## config.mk

```make
export PLATFORM = asap7
export DESIGN_NAME = fpu_norm_stage
export DESIGN_NICKNAME = d
export VERILOG_FILES = /design/src/rtl/fpu_norm_stage.sv
export SDC_FILE = /design/constraint.sdc
export NUM_CORES = 1
export LEC_CHECK = 0
export BUFFER_PORTS_ARGS = -buffer_cell BUFx2_ASAP7_75t_R
export CORE_MARGIN = 2
export CORE_UTILIZATION = 52
export CORNER = TC
export CTS_CLUSTER_DIAMETER = 20
export CTS_CLUSTER_SIZE = 10
export DETAILED_ROUTE_END_ITERATION = 12
export PLACE_DENSITY_LB_ADDON = 0.05
export SYNTH_ARGS = -nofsm -noshare
export SYNTH_HDL_FRONTEND = slang
export SYNTH_SLANG_ARGS = --single-unit
```

## constraint.sdc

```tcl
# times in ps, capacitances in fF
create_clock -name clk_i -period 610 [get_ports clk_i]
set_clock_uncertainty 15 [all_clocks]
set_input_delay 0 -clock clk_i [delete_from_list [all_inputs] [get_ports clk_i]]
set_output_delay 0 -clock clk_i [all_outputs]
set_load 1 [all_outputs]
```

## src/rtl/fpu_norm_stage.sv

```systemverilog
// rtl/fpu_norm_stage.sv - FPU adder normalise/round/pack stage with valid/ready handshake
module fpu_norm_stage (
  input  logic        clk_i,
  input  logic        rst_ni,
  input  logic        valid_i,
  output logic        ready_o,
  input  logic [24:0] mant_i,
  input  logic [7:0]  exp_i,
  input  logic        sign_i,
  output logic        valid_o,
  input  logic        ready_i,
  output logic [31:0] result_o
);

  typedef enum logic [1:0] {IDLE, NORM, DONE} state_t;

  state_t      state_q, state_d;
  logic [24:0] mant_q, mant_d;
  logic [7:0]  exp_q, exp_d;
  logic        sign_q, sign_d;
  logic [31:0] result_q, result_d;

  logic        rnd_up;
  logic [24:0] rnd_sum;
  logic [23:0] rnd_m;
  logic [8:0]  rnd_exp;

  // Carry-out path: drop the guard bit, round to nearest even, renormalise a round carry
  always_comb begin
    rnd_up  = mant_q[0] & mant_q[1];
    rnd_sum = {1'b0, mant_q[24:1]} + {24'h0, rnd_up};
    if (rnd_sum[24]) begin
      rnd_m   = 24'h800000;
      rnd_exp = {1'b0, exp_q} + 9'd2;
    end else begin
      rnd_m   = rnd_sum[23:0];
      rnd_exp = {1'b0, exp_q} + 9'd1;
    end
  end

  // Next-state logic: accept in IDLE, one normalisation rule per cycle in NORM, hold in DONE
  always_comb begin
    state_d  = state_q;
    mant_d   = mant_q;
    exp_d    = exp_q;
    sign_d   = sign_q;
    result_d = result_q;
    case (state_q)
      IDLE: begin
        if (valid_i) begin
          mant_d  = mant_i;
          exp_d   = exp_i;
          sign_d  = sign_i;
          state_d = NORM;
        end
      end
      NORM: begin
        state_d = DONE;
        if (exp_q == 8'hFF) begin
          result_d = {sign_q, 8'hFF, 23'h0};
        end else if (mant_q == 25'h0) begin
          result_d = {sign_q, 31'h0};
        end else if (exp_q == 8'h00) begin
          result_d = {sign_q, 31'h0};
        end else if (mant_q[24]) begin
          if (rnd_exp >= 9'd255) begin
            result_d = {sign_q, 8'hFF, 23'h0};
          end else begin
            result_d = {sign_q, rnd_exp[7:0], rnd_m[22:0]};
          end
        end else if (mant_q[23]) begin
          result_d = {sign_q, exp_q, mant_q[22:0]};
        end else if (exp_q == 8'h01) begin
          // Another shift would need a denormal exponent; flush instead
          result_d = {sign_q, 31'h0};
        end else begin
          mant_d  = {mant_q[23:0], 1'b0};
          exp_d   = exp_q - 8'd1;
          state_d = NORM;
        end
      end
      DONE: begin
        if (ready_i) begin
          state_d = IDLE;
        end
      end
      default: begin
        state_d = IDLE;
      end
    endcase
  end

  // State and datapath registers; reset aborts any operation in flight
  always_ff @(posedge clk_i or negedge rst_ni) begin
    if (!rst_ni) begin
      state_q  <= IDLE;
      mant_q   <= 25'h0;
      exp_q    <= 8'h0;
      sign_q   <= 1'b0;
      result_q <= 32'h0;
    end else begin
      state_q  <= state_d;
      mant_q   <= mant_d;
      exp_q    <= exp_d;
      sign_q   <= sign_d;
      result_q <= result_d;
    end
  end

  assign ready_o  = (state_q == IDLE);
  assign valid_o  = (state_q == DONE);
  assign result_o = result_q;

endmodule

```

==> qor.yml, run 1 <==
worst_hold_path:
  hold_class: "in -> reg"
  worstHoldStart: "valid_i"
detailed_routing:
  post-route-drc-count: 0
  m3_length_microns: 730
  routedWlPerCell_microns: 2.02
  drtIter0Drc: 252
  final_antenna_net_count: 0
  drt-vias-per-instance: 7.25
  dr_wl_m4_microns: 214
  wl_m2_microns: 625
  vias: 5799
  firstDrtPassIters: 4
  totalWireLength_mm: 1.61
floorplan:
  die_h_microns: 15.2
  start_util_pct: 53.2
  design.core.area_sq_um: 124
  num_rows: 41
  dieArea_sq_um: 232
  ios: 72
  die_w_microns: 15.2
final_layout:
  diodes: 0
  drive_above_1_share_pct: 41.2
  syn2layout_area_growth_pct: 27.3
  nNetsFinal: 751
worst_setup_path:
  crit_slowest_cell: "OR5x1"
  crit_chain: "OR5x1 > OR5x1 > OA31x2 > OA21x2 > OR5x1 > AND4x2 > AO222x2"
  worstSetupStartpoint: "mant_q[3]"
  path_class: "reg -> reg"
  rr_startpoint: "mant_q[3]"
  crit_fanout: 18
  crit_required_ps: 650
  worstPathArrival_ps: 549
  slowest_delay_ps: 86
  cp-end-kind: "flip-flop"
  crit_path_frequent_cell: "OR5x1"
  start_kind: "flip-flop"
global_route:
  grt_usage_pct: 8.36
  grt_max_degree: 69
  grt_pass1_wl_mm: 2.57
  grt_pass1_vias: 5086
  overflow: 0
timing:
  min_period_ps: 509
  setup_tns_ps: 0
  fin_ws_ps: 101
  hold_viol_final: 0
  tightest_slew_ps: 204
  rsz0062_at_grt: "no"
  slew_viol_final: 0
  finalSetupViolCount: 0
  finalCritPeriodShare_pct: 83.5
  fmax_mhz: 1960
  slew_headroom_pct: 36.2
logic_synthesis:
  seq_area_frac_synth_pct: 39.2
  synthCells: 486
  synth-async-reset-ratio_pct: 100
  ys_warn_count: 1
  yosysUniqueCellTypes: 34
  synth.avg_cell_area_sq_um: 0.135
  synth_ff_type: "DFFASRHQNx1"
  ys_seq_elements: 68
  netlist_area_sq_um: 65.8
placed_design:
  hpwlAfterDp_mm: 1.16
  numPortBuffers: 71
  gp_congestion: 0.604
  place_ws_ps: 113
pwr:
  pwr-share-clk_pct: 10.2
  p_leak_uw: 0.0563
  swShare_pct: 40.9
  p_switching_uw: 381
  power.density_nw_per_um2: 11100
  power_uw: 931
  p_int_uw: 550
  vdd_drop_max_mv: 5.88
  seqPwrFrac_pct: 31.9
  power_frac_comb_pct: 57.8
clock_tree:
  root_buffer: "BUFx4"
  htreeDepth: 3
  cts_tree: "built"
  clk_latency_ps: 62
  clock_path_buffers: 2
  cts_buffers: 9
  post_cts_resize_count: 0
  path_clk_slew_ps: 21
  clkSinkCount: 68
outcome:
  status: "finished clean"
job:
  max_cap_violations: 0
==> power by group through the flow <==
stage	combinational (uW)	clock, uW	sequential (uW)
2_1_floorplan	449	0	268
5_1_grt	566	100	302
4_1_cts	534	95.8	296
3_3_place_gp	489	0	299
6_report	538	95.2	297
3_5_place_dp	491	0	300
==> cell usage after synthesis (all sizes together) (11+ instances only) <==
cell type | number | area share (%)
INV | 69 | 4.6
DFFASRHQN | 68 | 39
BUF | 45 | 5.3
OA21 | 36 | 5.6
AND3 | 33 | 4.4
AO21 | 33 | 4.4
AO221 | 25 | 5.5
AO32 | 21 | 3.7
AND4 | 16 | 2.5
AND2 | 15 | 2.0
XNOR2 | 15 | 3.7
OR4 | 13 | 2.0
NAND2 | 11 | 1.5
OR3 | 11 | 1.5
==> critical path: cells and delay by family (launching register included) <==
family             cells  cell delay, ps
DFF                    1              76
and+or+nand+nor        4             279
AOI/OAI and AO/OA      3             126
==> what timing repair did <==
item	4_1_cts	5_1_grt
endpoints found under the setup margin	0	0
hold buffers	114	0
hold endpoints to repair	103	0
setup buffers	0	0
==> cells in the final DEF (no fill, tap or decap), types with 9 or more instances in the layout <==
cell,n
XNOR2x2,15
BUFx3,9
AND4x1,15
INVx1,69
NOR2x1,10
OR3x1,11
AO221x1,25
AO21x1,33
OA211x2,9
TIEHIx1,68
BUFx4,9
BUFx2,189
OR4x1,13
AND3x1,33
AO32x1,21
NAND2x1,11
OA21x2,36
DFFASRHQNx1,68
AND2x2,15
==> routing by layer <==
| layer | GRT usage, % | vias to the layer above | share of wire (%) |
|---|---|---|---|
| M4 | 1.78 | 47 | 13 |
| M3 | 15.3 | 494 | 45 |
| M5 | 2.21 | 0 | 2.7 |
| M2 | 21.7 | 3098 | 39 |
| M7 | 0 | - | 0 |
| M6 | 0 | 0 | 0 |
| M1 | - | 2160 | - |
==> through the flow <==
stage	hold WS, ps	util [%]	instance area (sq um)	instances
3_5_place_dp	10.5	59.5	73.6	670
4_1_cts	1.79	67.6	83.7	800
6_report	1.35	67.6	83.7	800
2_1_floorplan	-36.2	-	68.7	553
3_3_place_gp	10.2	59.5	73.6	670
5_1_grt	3.76	67.6	83.7	800
==> cells by family after synthesis <==
group	after synthesis	share of synthesized area [%]
flops	68	39.2
compound gates	161	28.8
xor+xnor	16	3.90
buf+inv	114	9.84
simple gates	126	18.2
other cells	1	0.0665
==> final cells by class <==
type                            instances  area [sq um]
Clock buffer                           16          1.79
Fill cell                             699          40.0
Inverter                               69          3.02
Multi-Input combinational cell        303          33.5
Sequential cell                        68          25.8
Tap cell                               82          2.39
Tie cell                               68          2.97
Timing Repair Buffer                  194          14.3
==> sequential cells by signal, summed over array words and instances (netlist names) <==
register and flops:
exp_q 8, result_o 32, sign_q 1, state_q 2, mant_q 25
==> worst paths after layout <==
path	cells after the start	slack (ps)	endpoint
min in group asynchronous	4	2	result_o[26]
setup / recovery	7	101	result_o[15]
max in group asynchronous	4	530	mant_q[8]
hold reg to reg	1	42	result_o[25]
setup reg to reg	7	101	result_o[15]
hold / removal	4	1	mant_q[24]
No activity file was read; power rests on OpenSTA's default activity.
==> run 2: changes to the inputs <==
Settings changed: ABC_AREA set to 1.
Clock period 610 ps to 420 ps, I/O delays scaled along.
==> run 2 against run 1 <==
  * Synthesized cell count grew 21%
  * Clock power is 43% higher
  * Total power is 60% higher
  * Global-route usage is 0.22 points higher
  * Hold slack improved by 5.0 ps
  * Setup slack lost 81 ps
  * Combinational power rose by 85%
  * Largest power group unchanged
==> qor.yml, run 2 <==
logic_synthesis:
  seq_area_frac_synth_pct: 34.6
  yosys.area_share.adder_pct: 0
  synth_compound_area_share_pct: 25.3
  synth_comb_area_leader: "compound AO/OA/AOI/OAI gates"
  yosysTopAreaCell: "DFFASRHQNx1"
  synth_most_common_cell: "INVx1"
  yosys.area_share.simple_pct: 24.5
  synth_ff_type: "DFFASRHQNx1"
  yosysUniqueCellTypes: 27
  ys_seq_elements: 68
  synth_xor_area_share_pct: 6.67
  netlist_area_sq_um: 74.5
  synth.top_cells.by_count: "84 x INVx1, 72 x NOR2x1, 68 x DFFASRHQNx1"
  ys_warn_count: 1
  yosys-top-cells-area: "DFFASRHQNx1 35%, NOR2x1 8.5%, OAI21x1 6.7%"
  synth-async-reset-ratio_pct: 100
  synth.avg_cell_area_sq_um: 0.127
  synth_top_area_share_pct: 34.6
  synthCells: 586
timing:
  tightest_slew_ps: 243
  rsz0062_at_grt: "no"
  hold_viol_final: 0
  finalSetupViolCount: 0
  slew_headroom_pct: 23.9
  finalCritPeriodShare_pct: 95.4
  min_period_ps: 400
  fmax_mhz: 2500
  slew_viol_final: 0
floorplan:
  start_util_pct: 54.0
  die_w_microns: 16.0
  die_h_microns: 16.0
  ios: 72
  dieArea_sq_um: 255
  num_rows: 43
  design.core.area_sq_um: 138
global_route:
  overflow: 0
  grt_pass1_vias: 5824
  grt_max_degree: 69
  grt_pass1_wl_mm: 2.88
  grt_usage_pct: 8.58
clock_tree:
  path_clk_slew_ps: 23
  clk_latency_ps: 65
  cts_buffers: 9
  clock_path_buffers: 2
  cts_tree: "built"
  htreeDepth: 3
  root_buffer: "BUFx4"
  clkSinkCount: 68
  cts_setup_buffers: 0
pwr:
  vdd_drop_max_mv: 5.33
  power.density_nw_per_um2: 15500
  power_uw: 1490
  p_leak_uw: 0.0680
final_layout:
  nNetsFinal: 898
  final_util_pct: 69.9
  final_cell_mix: "182 x BUFx2, 84 x INVx1, 72 x NOR2x1"
  syn2layout_area_growth_pct: 29.3
  fin_area_sq_um: 96.4
  diodes: 0
  final_cell_count_no_fill: 949
  largest_register_ffs: 32
  drive_above_1_share_pct: 35.2
  final_common_cell: "BUFx2"
detailed_routing:
  routedWlPerCell_microns: 1.87
  firstDrtPassIters: 4
  vias: 6075
  totalWireLength_mm: 1.78
  post-route-drc-count: 0
  final_antenna_net_count: 0
  drtIter0Drc: 130
  drt-vias-per-instance: 6.40
outcome:
  status: "finished clean"
worst_setup_path:
  path_class: "reg -> reg"
  crit_fanout: 20
  rrSetupSlack_ps: 20
  crit_required_ps: 450
  worstPathArrival_ps: 431
  rr_startpoint: "mant_q[13]"
  start_kind: "flip-flop"
  cp-end-kind: "flip-flop"
  r2r-end: "result_o[16]"
  r2r_cells: 13
placed_design:
  gp_congestion: 0.565
  hpwlAfterDp_mm: 1.29
  dp_cells: 825
  numPortBuffers: 71
  place_area_sq_um: 86.7
worst_hold_path:
  hold_class: "in -> async"
job:
  max_cap_violations: 0
[run 2: critical path, stage by stage (launching register included)]
cell         delay (ps)
DFFASRHQNx1          65
NOR2x1               27
NAND2x1              19
NOR2x1               25
NAND2x2              23
NOR2x2               30
XOR2x2               46
NOR2x1               12
NAND2x1              14
OAI21x1              17
NOR2x2               14
BUFx6f               31
AOI21x1              16
OAI21x1              14
[run 2: final cells by class]
cell class / instances / area [sq um]
Clock buffer: 13 / 1.55
Clock inverter: 1 / 0.0729
Fill cell: 761 / 41.6
Inverter: 85 / 3.78
Multi-Input combinational cell: 399 / 42.1
Sequential cell: 68 / 25.8
Tap cell: 86 / 2.51
Tie cell: 68 / 2.97
Timing Repair Buffer: 229 / 17.6
[run 2: report_power, final]
part / internal, uW / total (uW) / switching (uW) / leakage (uW)
Sequential: 295 / 361 / 65.5 / 0.0112
Clock: 67.5 / 136 / 68.0 / 0.00200
Combinational: 446 / 994 / 548 / 0.0548
[run 2: through the flow]
stage | hold WS [ps] | setup TNS, ps | worst slack [ps]
4_1_cts | 0.823 | 0 | 21.3
6_report | 6.35 | 0 | 19.5
2_1_floorplan | -36.2 | -224 | -11.5
5_1_grt | 3.66 | 0 | 6.84
3_5_place_dp | 10.1 | 0 | 18.4
3_3_place_gp | 10.0 | 0 | 24.4
[run 2: repair_timing]
action / CTS / global route
endpoints found under the setup margin: 0 / 0
gates resized for setup: 0 / 0
hold buffers: 109 / 1
hold endpoints to repair: 103 / 4
[run 2: how the worst max path moves through the flow]
| stage | cells past startpoint | from | end | slack, ps |
|---|---|---|---|---|
| 4_1_cts | 14 | mant_q[1] | result_o[19] | 21 |
| 5_1_grt | 14 | mant_q[1] | result_o[19] | 7 |
| 3_3_place_gp | 13 | mant_q[11] | result_o[19] | 24 |
| 2_1_floorplan | 13 | mant_q[0] | result_o[15] | -12 |
| 3_5_place_dp | 14 | mant_q[0] | result_o[19] | 18 |
| 6_report | 13 | mant_q[13] | result_o[16] | 20 |
[run 2: metal layers]
layer / GRT usage (%) / wire length, microns / vias to the layer above
M7: 0 / 0 / -
M6: 0 / 0 / 0
M5: 2.82 / 59 / 0
M4: 2.04 / 149 / 56
M3: 18.4 / 938 / 304
M2: 18.2 / 631 / 3336
M1: - / - / 2379
[run 2: cell families (layout without fill, tap and decap cells)]
logic type	Yosys count	after routing
XOR/XNOR	31	31
other	1	68
AND/OR/NAND/NOR	197	197
AO/OA/AOI/OAI	171	171
buffers and inverters	118	328
flip-flops	68	68
==> run 3: changes to the inputs <==
Settings changed: REMOVE_ABC_BUFFERS set to 1.
==> run 3 against run 2 <==
  * Setup slack lost 0.88 ps
  * Combinational power about the same
  * Via count rose by 1.2%
  * Sequential share of layout area down 0.18 points
  * Core utilization rose by 0.48 points
  * Final area grew 0.68%
  * First-iteration DRC count is 0.77% higher
  * Global-route usage shrank 0.17 points
  * Flip-flop and latch count unchanged
  * Clock-buffer cell count grew 1
  * Total power rose by 1.4%
  * Largest cell class unchanged
==> qor.yml, run 3 (synthesis results as in run 2) <==
outcome:
  status: "finished clean"
placed_design:
  gp_congestion: 0.586
  numPortBuffers: 71
  hpwlAfterDp_mm: 1.30
pwr:
  p_leak_uw: 0.0690
  power_uw: 1510
  power.density_nw_per_um2: 15600
  vdd_drop_max_mv: 7.91
final_layout:
  nFillCells: 765
  final_common_cell: "BUFx2"
  drive_above_1_share_pct: 35.6
  nNetsFinal: 901
  final_cell_mix: "184 x BUFx2, 84 x INVx1, 72 x NOR2x1"
  multi_input_area_sq_um: 42.1
  syn2layout_area_growth_pct: 30.2
  largest_register_ffs: 32
  diodes: 0
  seq_area_sq_um: 25.8
detailed_routing:
  drt-vias-per-instance: 6.44
  dr_wl_m4_microns: 214
  drtIter0Drc: 131
  firstDrtPassIters: 3
  totalWireLength_mm: 1.77
  routedWlPerCell_microns: 1.86
  vias: 6148
  wl_m2_microns: 681
  post-route-drc-count: 0
  final_antenna_net_count: 0
  m3_length_microns: 817
worst_setup_path:
  crit_family: "simple AND/OR/NAND/NOR gates"
  path_class: "reg -> reg"
  crit_buf_inv: 2
  crit_required_ps: 449
  worstPathArrival_ps: 430
  crit_path_frequent_cell: "NOR2x2"
  slowest_delay_ps: 71
  crit_fanout: 9
  start_kind: "flip-flop"
  crit_chain: "NOR2x2 > NAND2x2 > NOR2x2 > NAND2x2 > BUFx3 > NOR3x1 > NOR2x2 > NOR2x2 > NAND2x1 > OAI21x1 > BUFx3 > NOR2x1 > AOI21x1 > OAI21x1"
  cp-end-kind: "flip-flop"
  crit_slowest_cell: "DFFASRHQNx1"
timing:
  tightest_slew_ps: 216
  fmax_mhz: 2490
  slew_viol_final: 0
  slew_headroom_pct: 32.4
  setup_tns_ps: 0
  min_period_ps: 401
  finalSetupViolCount: 0
  hold_viol_final: 0
  finalCritPeriodShare_pct: 95.6
  rsz0062_at_grt: "no"
floorplan:
  die_w_microns: 16.0
  ios: 72
  start_util_pct: 54.0
  die_h_microns: 16.0
  num_rows: 43
  dieArea_sq_um: 255
  design.core.area_sq_um: 138
global_route:
  grt_pass1_vias: 5767
  grt_max_degree: 47
  grt_pass1_wl_mm: 2.85
  overflow: 0
  grt_usage_pct: 8.40
clock_tree:
  path_clk_slew_ps: 23
  cts_tree: "built"
  cts_buffers: 9
  clk_latency_ps: 63
  htreeDepth: 3
  clock_path_buffers: 2
  clkSinkCount: 68
  root_buffer: "BUFx4"
  post_cts_resize_count: 0
job:
  max_cap_violations: 0
worst_hold_path:
  hold_class: "in -> async"
[run 3: cell count changes in the layout (fill, tap and decap cells not counted), sizes merged]
cell  delta
INV      +1
BUF      +4
[run 3: tightest hold or removal path, stage by stage]
cell	delay, ps
BUFx2	13
BUFx2	16
BUFx2	16
BUFx2	17
BUFx2	17
BUFx3	37
[run 3: repair_timing]
action / 4_1_cts / 5_1_grt
hold buffers: 113 / 0
endpoints found under the setup margin: 0 / 3
endpoints found under the hold margin: 81 / 0
setup buffers: 0 / 3
[run 3: area by class of cell]
| type | count | share of cell area, % |
|---|---|---|
| inverter | 85 | 3.89 |
| tap | 86 | 2.58 |
| timing repair buffer | 232 | 18.5 |
| clock inverter | 2 | 0.150 |
| sequential | 68 | 26.6 |
| clock buffer | 14 | 1.91 |
| multi-input combinational | 399 | 43.4 |
| tie | 68 | 3.07 |
[run 3: stage by stage]
stage / util [%] / setup WS (ps) / hold WS [ps] / instance area [sq um] / std cells
after floorplan: - / -170 / -36.2 / 74.6 / 620
after global placement: 62.7 / 22.7 / 9.88 / 86.5 / 822
after detailed placement: 62.7 / 12.6 / 9.98 / 86.5 / 822
after CTS: 70.2 / 12.6 / 0.783 / 96.8 / 951
after global routing: 70.3 / 1.27 / 3.99 / 97.0 / 954
final: 70.3 / 18.6 / 2.00 / 97.0 / 954
[run 3: where the power goes]
group / switching, uW / internal, uW
Sequential: 68.5 / 295
Combinational: 545 / 447
Clock: 71.0 / 83.8
[run 3: final timing paths]
kind                              start      endpoint  slack (ps)  cells after the start
max                           mant_q[1]  result_o[19]          19                     14
min                              rst_ni  result_o[18]           2                      6
max reg2reg                   mant_q[1]  result_o[19]          19                     14
min reg2reg                result_o[31]  result_o[31]          42                      1
max in group asynchronous        rst_ni      exp_q[4]         318                      5
min in group clk_i            mant_i[0]     mant_q[0]           8                      6
[run 3: metal layers]
| layer | track usage (%) | up-vias | share of wire [%] |
|---|---|---|---|
| M4 | 2.99 | 45 | 12 |
| M5 | 2.58 | 0 | 3.3 |
| M3 | 15.8 | 372 | 46 |
| M7 | 0 | - | 0 |
| M1 | - | 2387 | - |
| M2 | 19.8 | 3344 | 38 |
| M6 | 0 | 0 | 0 |
